## src/rtl/hax_elevator_pkg.sv

```systemverilog
// hax_elevator_pkg: shared types for the SCAN elevator controller.
// Provides floor_t, state_t (IDLE/MOVE/DOOR), dir_t (UP/DOWN) and a direction helper.
package hax_elevator_pkg;

  localparam int MAX_FLOORS = 16;

  typedef logic [3:0] floor_t;

  typedef enum logic [1:0] {
    IDLE,
    MOVE,
    DOOR
  } state_t;

  typedef enum logic {
    UP,
    DOWN
  } dir_t;

  // Keep heading if work lies ahead; otherwise turn round.
  function automatic dir_t pick_dir(dir_t d, logic ahead, logic behind);
    if (ahead || !behind) return d;
    return (d == UP) ? DOWN : UP;
  endfunction

endpackage

```

## src/rtl/hax_scan_pick.sv

```systemverilog
// hax_scan_pick: combinational SCAN look-ahead over the pending bitmap.
// Ports: pending, cur, dir in; any_ahead, any_behind, nearest_ahead out.
module hax_scan_pick
  import hax_elevator_pkg::*;
#(
  parameter int NUM_FLOORS = 10,
  localparam int FW = $clog2(NUM_FLOORS)
) (
  input  logic [NUM_FLOORS-1:0] pending,
  input  logic [FW-1:0]         cur,
  input  dir_t                  dir,
  output logic                  any_ahead,
  output logic                  any_behind,
  output logic [FW-1:0]         nearest_ahead
);

  logic [NUM_FLOORS-1:0] above;
  logic [NUM_FLOORS-1:0] below;
  logic [FW-1:0]         up_near;
  logic [FW-1:0]         dn_near;

  always_comb begin
    above = '0;
    below = '0;
    for (int i = 0; i < NUM_FLOORS; i++) begin
      above[i] = pending[i] && (i > int'(cur));
      below[i] = pending[i] && (i < int'(cur));
    end
  end

  // Lowest set bit above, highest set bit below.
  always_comb begin
    up_near = cur;
    dn_near = cur;
    for (int i = NUM_FLOORS - 1; i >= 0; i--)
      if (above[i]) up_near = FW'(i);
    for (int i = 0; i < NUM_FLOORS; i++)
      if (below[i]) dn_near = FW'(i);
  end

  assign any_ahead     = (dir == UP) ? |above : |below;
  assign any_behind    = (dir == UP) ? |below : |above;
  assign nearest_ahead = (dir == UP) ? up_near : dn_near;

endmodule

```

## src/rtl/hax_elevator_scan.sv

```systemverilog
// hax_elevator_scan: single-car SCAN elevator controller (IDLE/MOVE/DOOR).
// In: CLOCK_50, rst_n (sync, active-low), req_valid, req_floor.
// Out: current_floor, target_floor, moving, dir_up, dir_down, door_open, pending.
// Macro HAX_ELEVATOR_DOOR_EN enables the door dwell; without it door_open is 0.
module hax_elevator_scan
  import hax_elevator_pkg::*;
#(
  parameter int NUM_FLOORS  = 10,
  parameter int MOVE_CYCLES = 50_000_000,
  parameter int DOOR_CYCLES = 100_000_000,
  localparam int FW = $clog2(NUM_FLOORS)
) (
  input  logic                  CLOCK_50,
  input  logic                  rst_n,
  input  logic                  req_valid,
  input  logic [FW-1:0]         req_floor,
  output logic [FW-1:0]         current_floor,
  output logic [FW-1:0]         target_floor,
  output logic                  moving,
  output logic                  dir_up,
  output logic                  dir_down,
  output logic                  door_open,
  output logic [NUM_FLOORS-1:0] pending
);

  state_t                state;
  dir_t                  dir;
  logic [31:0]           step_cnt;
  logic [31:0]           dwell_cnt;
  logic                  req_ok;
  logic                  req_here;
  logic                  step_end;
  logic                  dwell_end;
  logic                  arrive;
  logic [FW-1:0]         next_floor;
  logic [NUM_FLOORS-1:0] req_bit;
  logic [NUM_FLOORS-1:0] set_bit;
  logic [NUM_FLOORS-1:0] nf_bit;
  logic                  any_ahead;
  logic                  any_behind;
  logic [FW-1:0]         nearest;

  assign req_ok   = req_valid && (int'(req_floor) < NUM_FLOORS);
  assign req_here = req_ok && (req_floor == current_floor);
  assign req_bit  = req_ok ? (NUM_FLOORS'(1) << req_floor) : '0;
  // A call for the floor the car is standing at is served, not queued.
  assign set_bit  = (req_here && state != MOVE) ? '0 : req_bit;

  assign step_end   = step_cnt == 32'(MOVE_CYCLES - 1);
  assign dwell_end  = dwell_cnt == 32'(DOOR_CYCLES - 1);
  assign next_floor = (dir == UP) ? current_floor + 1'b1
                                  : current_floor - 1'b1;
  assign nf_bit     = NUM_FLOORS'(1) << next_floor;
  assign arrive     = |(pending & nf_bit)
                   || (req_ok && req_floor == next_floor);

  hax_scan_pick #(.NUM_FLOORS(NUM_FLOORS)) u_pick (
    .pending       (pending),
    .cur           (current_floor),
    .dir           (dir),
    .any_ahead     (any_ahead),
    .any_behind    (any_behind),
    .nearest_ahead (nearest)
  );

`ifndef HAX_ELEVATOR_DOOR_EN
  // Without a door the next direction is chosen on the arrival edge,
  // so look ahead from the floor being entered.
  logic [NUM_FLOORS-1:0] rest;
  logic                  nx_ahead;
  logic                  nx_behind;
  logic [FW-1:0]         nx_near;

  assign rest = pending & ~nf_bit;

  hax_scan_pick #(.NUM_FLOORS(NUM_FLOORS)) u_pick_nx (
    .pending       (rest),
    .cur           (next_floor),
    .dir           (dir),
    .any_ahead     (nx_ahead),
    .any_behind    (nx_behind),
    .nearest_ahead (nx_near)
  );
`endif

  always_ff @(posedge CLOCK_50) begin
    if (!rst_n) begin
      state         <= IDLE;
      dir           <= UP;
      current_floor <= '0;
      pending       <= '0;
      step_cnt      <= '0;
      dwell_cnt     <= '0;
    end else begin
      pending <= pending | set_bit;
      unique case (state)
        IDLE: begin
`ifdef HAX_ELEVATOR_DOOR_EN
          if (req_here) begin
            state     <= DOOR;
            dwell_cnt <= '0;
          end else
`endif
          if (|pending) begin
            dir      <= pick_dir(dir, any_ahead, any_behind);
            state    <= MOVE;
            step_cnt <= '0;
          end
        end
        MOVE: begin
          if (!step_end) begin
            step_cnt <= step_cnt + 32'd1;
          end else begin
            step_cnt      <= '0;
            current_floor <= next_floor;
            if (arrive) begin
              pending <= (pending | set_bit) & ~nf_bit;
`ifdef HAX_ELEVATOR_DOOR_EN
              state     <= DOOR;
              dwell_cnt <= '0;
`else
              if (|rest)
                dir <= pick_dir(dir, nx_ahead, nx_behind);
              else
                state <= IDLE;
`endif
            end
          end
        end
        DOOR: begin
          if (req_here) begin
            dwell_cnt <= '0;
          end else if (!dwell_end) begin
            dwell_cnt <= dwell_cnt + 32'd1;
          end else if (|pending) begin
            dir      <= pick_dir(dir, any_ahead, any_behind);
            state    <= MOVE;
            step_cnt <= '0;
          end else begin
            state <= IDLE;
          end
        end
        default: state <= IDLE;
      endcase
    end
  end

  assign moving       = state == MOVE;
  assign dir_up       = moving && dir == UP;
  assign dir_down     = moving && dir == DOWN;
  assign target_floor = moving ? nearest : current_floor;
`ifdef HAX_ELEVATOR_DOOR_EN
  assign door_open    = state == DOOR;
`else
  assign door_open    = 1'b0;
`endif

endmodule

```

## config.mk

```make
export PLATFORM = ihp-sg13g2
export DESIGN_NAME = hax_elevator_scan
export DESIGN_NICKNAME = d
export VERILOG_FILES = /design/src/rtl/hax_elevator_pkg.sv /design/src/rtl/hax_scan_pick.sv /design/src/rtl/hax_elevator_scan.sv
export SDC_FILE = /design/constraint.sdc
export NUM_CORES = 1
export LEC_CHECK = 0
export BUFFER_PORTS_ARGS = -buffer_cell sg13g2_buf_2
export CAP_MARGIN = 20
export CELL_PAD_IN_SITES_DETAIL_PLACEMENT = 1
export CELL_PAD_IN_SITES_GLOBAL_PLACEMENT = 1
export CORE_UTILIZATION = 52
export DETAILED_ROUTE_END_ITERATION = 10
export GPL_TIMING_DRIVEN = 0
export PLACE_DENSITY = 0.95
export SLEW_MARGIN = 20
export SYNTH_ARGS = -nofsm -noshare
export SYNTH_HDL_FRONTEND = slang
export SYNTH_SLANG_ARGS = --single-unit
```

## constraint.sdc

```tcl
create_clock -name CLOCK_50 -period 2.9 [get_ports CLOCK_50]
set_input_delay 0.29 -clock CLOCK_50 [delete_from_list [all_inputs] [get_ports CLOCK_50]]
set_output_delay 0.29 -clock CLOCK_50 [all_outputs]
set_load 0.005 [all_outputs]
```

==> out/metrics.cfg, run 1 <==
[place]
hpwl_microns = 16200
io_buffers = 25
post-place-cells = 655
globalplace.congestion = 0.568

[yosys]
synth_top_cell_by_area = dfrbpq_1
ys_types = 35
synth.cell_area_sq_mm = 0.00727
synth-seq-area-share_pct = 32.3
netlist_instances = 553
synth_seq_cells = 48
yosys-top-cells-area = dfrbpq_1, nor2_1, o21ai_1, xnor2_1, a21oi_1
syn_area_per_cell_sq_um = 13.2
synth_top_cell_area_share_pct = 32.3
synth_top_flop_cell = dfrbpq_1
ys.warnings.count = 1

[sta]
finalClockSkew_ns = 0.00519
finalSetupTns_ns = 0
hold_ws_ns = 0.334
hold_viol = 0
clock.fmax_ghz = 0.403
finalMaxSlewViolations = 0
fanout_violations = 0
finalCritPeriodShare_pct = 85.6
setup_violations = 0
max_slew.worst_pin.slew_ns = 0.394
relSlewSlack_pct = 84.3
period_minus_slack_ns = 2.48
rsz0062_at_grt = false

[detailed_routing]
firstDrtPassIters = 4
num_vias = 4546
ant_nets = 0
wl_per_cell_microns = 30.2
routed_wl_microns = 20000
drc = 0
metal4WireLength_microns = 1660
drt-vias-per-instance = 6.85
metal2_length_microns = 9650
drt_iter0_markers = 420
wl_metal3_microns = 8510

[global_route]
grt.metal2_usage_pct = 29.5
grt_max_degree = 9
gr-max-usage-layer = Metal2
use_metal4_pct = 0.699
grt_pass1_vias = 4578
grt_usage_pct = 11.7
grt_pass1_wl_microns = 31600
grt-ovfl-total = 0
antenna_found_initial = 0
grt_use_metal3_pct = 18.0

[die]
nWellTaps = 0
start_util_pct = 54.5
die_y_microns = 153
die_area_sq_mm = 0.0235
row_count = 30
die_x_microns = 153
io_pins = 29
core_area_sq_mm = 0.0133

[critical_path]
crit_arrival_ns = 2.19
path_buf_inv = 9
crit_family = buffers and inverters
start_kind = flip-flop
critPathMaxFanout = 8
worstPathRequired_ns = 2.61
worst_path_max_delay_cell = dfrbpq_1
path_cells = buf_2 -> buf_4 -> buf_8 -> buf_1 -> buf_4 -> buf_1 -> buf_2 -> buf_1 -> nor2_1 -> a221oi_1 -> or2_1 -> a22oi_1 -> nor2_1 -> a221oi_1 -> buf_2
critPathMaxStageDelay_ns = 0.19
cp-end-kind = output port
critical_path_class = flip-flop to output port

[power]
p_total_mw = 1.31
max-vdd-ir-drop_mv = 2.03
seq_power_share_pct = 69.7
power.leakage_nw = 276
power_density_mw_per_mm2 = 160
power_frac_comb_pct = 10.4
power.switching_mw = 0.242
power_frac_clock_pct = 19.9
sw_frac_of_total_pct = 18.5
p_int_mw = 1.07

[clock_network]
htree_levels = 3
clk_latency_ns = 0.23
holdBufCountCts = 0
clock_sinks = 48
cts_tree = done
cts_resized = 0
clk_pin_slew_ns = 0.05
cts_made_buffers = 9
postCtsSetupRepairBufs = 0
clk_path_buf_depth = 2
root_buffer = buf_4

[cells_and_area]
final_cells = 664
nNetsFinal = 673
final_layout_size_suffix_gt1_share_pct = 10.8
n_antenna_cell = 0
syn_to_final_growth_pct = 12.6

[outcome]
status = finished, final reports clean

[run]
cap_violations = 0

[hold_path]
worst_hold_path_type = flip-flop to flip-flop

==> layout by cell type, fill, tap and decap left out, drive strengths merged, types with 8 or more instances in the layout <==
master,instances
a21oi,41
a221oi,13
a22oi,18
and2,11
and3,8
buf,108
dfrbpq,48
inv,29
nand2,42
nand2b,10
nand3,30
nand4,11
nor2,82
nor2b,18
nor3,16
nor4,12
o21ai,50
tiehi,48
xnor2,26
xor2,13
==> registers in the layout, indices dropped and copies added, names as in the netlist <==
| register | count |
|---|---|
| step_cnt | 32 |
| pending | 10 |
| current_floor | 4 |
| dir | 1 |
| state | 1 |
==> tightest hold or removal path, cell delays in order, from the launching register on <==
cell and delay [ns]:
dfrbpq_1 0.19, xnor2_1 0.08, nor2_1 0.03
==> cells in the mapped netlist (6+ instances only) <==
cell and n:
nor2_2 6, nand4_1 11, nor4_1 8, a21oi_1 41, inv_1 29, buf_8 6
a221oi_1 13, dfrbpq_1 48, o21ai_1 50, nor2_1 76, and3_1 8, buf_1 19
a22oi_1 18, xor2_1 13, buf_2 14, and2_1 11, nand2b_1 10, nand2_1 41
xnor2_1 26, nand3_1 30, nor2b_1 17, nor3_1 15
==> routing by layer <==
metal / up-vias / part of all wire [%]
Metal1: 2124 / -
Metal2: 2098 / 48
Metal3: 303 / 42
Metal4: 21 / 8.3
Metal5: - / 1.1
==> cells by family (layout without fill, tap and decap cells) <==
group / Yosys count / after routing / synth area share, %
buf+inv: 73 / 137 / 8.76
xor+xnor: 39 / 39 / 7.79
simple gates: 260 / 260 / 32.4
compound gates: 127 / 127 / 17.5
mux: 4 / 4 / 0.998
other cells: 2 / 49 / 0.200
flops: 48 / 48 / 32.3
==> power groups by stage <==
stage          registers (mW)  logic, mW  clock network, mW
2_1_floorplan           0.921     0.0866                  0
3_3_place_gp            0.923      0.119                  0
3_5_place_dp            0.924      0.131                  0
4_1_cts                 0.911      0.132              0.265
5_1_grt                 0.911      0.151              0.291
6_report                0.911      0.136              0.261
==> path summary, 6_finish.rpt <==
| check | startpoint | end | slack, ns | cells after the start |
|---|---|---|---|---|
| worst max-delay path | current_floor[0] | target_floor[0] | 0.42 | 15 |
| worst max register to register | current_floor[1] | dir | 0.49 | 13 |
| worst min register to register | step_cnt[31] | step_cnt[31] | 0.33 | 2 |
| worst min-delay path | step_cnt[31] | step_cnt[31] | 0.33 | 2 |
==> cell type report <==
type | instances | area [sq um]
multi-input combinational | 430 | 4270
sequential | 48 | 2350
inverter | 29 | 158
fill | 1019 | 5150
buffer | 44 | 479
clock buffer | 9 | 131
tie | 49 | 356
timing repair buffer | 55 | 445
==> through the flow <==
step / utilization (%) / instance area, sq um / worst slack, ns
floorplan: - / 7610 / 1.43
global placement: 58.8 / 7840 / 1.10
detailed placement: 60.4 / 8060 / 0.563
CTS: 61.4 / 8190 / 0.441
global route: 61.4 / 8190 / 0.258
finish: 61.4 / 8190 / 0.417
Power figures use the tool's default switching activity.
==> run 2, diff against run 1 <==
--- a/config.mk
+++ b/config.mk
@@ -12,6 +12,7 @@
 export CORE_UTILIZATION = 52
 export DETAILED_ROUTE_END_ITERATION = 10
 export GPL_TIMING_DRIVEN = 0
+export MAX_ROUTING_LAYER = Metal4
 export PLACE_DENSITY = 0.95
 export SLEW_MARGIN = 20
 export SYNTH_ARGS = -nofsm -noshare
==> run 2 against run 1 <==
Final area did not move. Critical path type unchanged. Sequential share of layout area stayed put. Via count about the same. Clock power hardly changed. Final cell count is the same. Core utilization unchanged. Fmax decreased by 0.80%. Global-route usage up 4.6 points. Combinational power about the same. First-iteration DRC count grew 4.3%. Die area did not move. Clock-buffer cell count unchanged.
==> out/metrics.cfg, run 2 (same netlist as run 1, synthesis figures left out) <==
[cells_and_area]
n_antenna_cell = 0  ; unchanged
multi_input_area_sq_mm = 0.00427  ; unchanged
mostFrequentLayoutCells = nor2_1, o21ai_1, buf_1  ; unchanged
regMostFlops = step_cnt  ; unchanged
fillerInstances = 1019  ; unchanged
reg.largest.list = step_cnt x32, pending x10, current_floor x4  ; unchanged
syn_to_final_growth_pct = 12.6  ; unchanged
final_common_cell = nor2_1  ; unchanged
nNetsFinal = 673  ; unchanged
final_layout_size_suffix_gt1_share_pct = 10.8  ; unchanged
largest_reg_flops = 32  ; unchanged
final_cell_area_sq_mm = 0.00819  ; unchanged
ff_latch_area_sq_mm = 0.00235  ; unchanged

[sta]
max_slew.worst_pin.slew_ns = 0.385  ; was 0.394 ns
hold_viol = 0  ; unchanged
finalClockSkew_ns = 0.00478  ; was 0.00519 ns
finalMaxSlewViolations = 0  ; unchanged
relSlewSlack_pct = 84.7  ; was 84.3%
rsz0062_at_grt = false  ; unchanged
period_minus_slack_ns = 2.50  ; was 2.48 ns
finalCritPeriodShare_pct = 86.3  ; was 85.6%
setup_violations = 0  ; unchanged
fanout_violations = 0  ; unchanged
clock.fmax_ghz = 0.399  ; was 0.403 GHz
finalSetupTns_ns = 0  ; unchanged

[die]
die_area_sq_mm = 0.0235  ; unchanged
start_util_pct = 54.5  ; unchanged
nWellTaps = 0  ; unchanged
die_x_microns = 153  ; unchanged
io_pins = 29  ; unchanged
core_area_sq_mm = 0.0133  ; unchanged
die_y_microns = 153  ; unchanged
row_count = 30  ; unchanged

[global_route]
grt_pass1_wl_microns = 31700  ; was 31600 microns
grt_max_degree = 9  ; unchanged
grt-ovfl-total = 0  ; unchanged
grt_usage_pct = 16.3  ; was 11.7%
antenna_found_initial = 0  ; unchanged
grt_pass1_vias = 4591  ; was 4578

[critical_path]
crit_arrival_ns = 2.21  ; was 2.19 ns
cp-end-kind = output port  ; unchanged
rr_startpoint = current_floor[1]  ; unchanged
worstPathRequired_ns = 2.61  ; about the same
critical_path_class = flip-flop to output port  ; unchanged
start_kind = flip-flop  ; unchanged
r2r_end = dir  ; unchanged
critPathMaxFanout = 8  ; unchanged
r2r_cells = 13  ; unchanged
r2r_slack_ns = 0.47  ; was 0.49 ns

[detailed_routing]
drt_iter0_markers = 438  ; was 420
routed_wl_microns = 20100  ; was 20000 microns
wl_per_cell_microns = 30.3  ; was 30.2 microns
firstDrtPassIters = 5  ; was 4
drc = 0  ; unchanged
ant_nets = 0  ; unchanged
num_vias = 4547  ; was 4546
drt-vias-per-instance = 6.85  ; about the same

[clock_network]
clk_latency_ns = 0.23  ; about the same
holdBufCountCts = 0  ; unchanged
root_buffer = buf_4  ; unchanged
cts_made_buffers = 9  ; unchanged
postCtsSetupRepairBufs = 0  ; unchanged
htree_levels = 3  ; unchanged
clock_sinks = 48  ; unchanged
clk_path_buf_depth = 2  ; unchanged
clk_pin_slew_ns = 0.04  ; was 0.05 ns
cts_tree = done  ; unchanged
cts_resized = 0  ; unchanged

[power]
power.leakage_nw = 276  ; unchanged
max-vdd-ir-drop_mv = 2.03  ; about the same
power_density_mw_per_mm2 = 159  ; was 160 mW/mm^2

[hold_path]
worst_hold_path_type = flip-flop to flip-flop  ; unchanged
hold_start = step_cnt[31]  ; unchanged
min_to = step_cnt[31]  ; unchanged
whs_path_depth = 2  ; unchanged

[place]
globalplace.congestion = 0.710  ; was 0.568
hpwl_microns = 16200  ; unchanged
place_area_sq_mm = 0.00806  ; unchanged
io_buffers = 25  ; unchanged

[outcome]
status = finished, final reports clean  ; unchanged

[run]
cap_violations = 0  ; unchanged

[run 2: cell counts in the layout (fill, tap and decap cells not counted)]
Identical to the previous run, type by type.
[run 2: where the power goes]
| part | internal (mW) | switching (mW) | total (mW) |
|---|---|---|---|
| Clock | 0.114 | 0.144 | 0.259 |
| Combinational | 0.0474 | 0.0882 | 0.136 |
| Sequential | 0.904 | 0.00767 | 0.911 |
[run 2: metal layers]
metal / global-route usage, % / routed length, microns / part of all wire [%] / vias to the layer above
Metal4: 0.718 / 1600 / 8.0 / 0
Metal3: 18.1 / 8740 / 43 / 306
Metal2: 29.5 / 9780 / 49 / 2115
Metal1: - / - / - / 2126
Metal5: - / 0 / 0 / -
[run 2: stage by stage]
stage	power, mW	utilization, %	instances	hold WS (ns)	worst slack [ns]
3_3_place_gp	1.04	58.8	625	0.312	1.10
2_1_floorplan	1.01	-	600	0.295	1.43
6_report	1.31	61.4	664	0.336	0.397
5_1_grt	1.35	61.4	664	0.334	0.262
3_5_place_dp	1.05	60.4	655	0.323	0.563
4_1_cts	1.31	61.4	664	0.328	0.441
[run 2: worst max-delay path: stages, from the launching register on]
cell      delay [ns]
dfrbpq_1        0.19
buf_2           0.13
buf_4           0.12
buf_8           0.07
buf_1           0.18
buf_4           0.16
buf_1           0.19
buf_2           0.15
buf_1           0.19
nor2_1          0.08
a221oi_1        0.11
or2_1           0.11
a22oi_1         0.07
nor2_1          0.08
a221oi_1        0.06
buf_2           0.10
[run 2: how the worst max path moves through the flow]
stage	end	start	depth (start not counted)
after global placement	target_floor[0]	current_floor[0]	13
final	target_floor[0]	current_floor[0]	15
after floorplan	target_floor[2]	current_floor[0]	10
after global routing	target_floor[0]	current_floor[0]	15
after CTS	target_floor[3]	current_floor[1]	14
after detailed placement	dir	current_floor[1]	13
[run 2: layout make-up]
type | count | area share, %
multi-input combinational | 430 | 52.1
sequential | 48 | 28.7
buffer | 44 | 5.85
timing repair buffer | 55 | 5.43
tie | 49 | 4.34
inverter | 29 | 1.93
clock buffer | 9 | 1.60
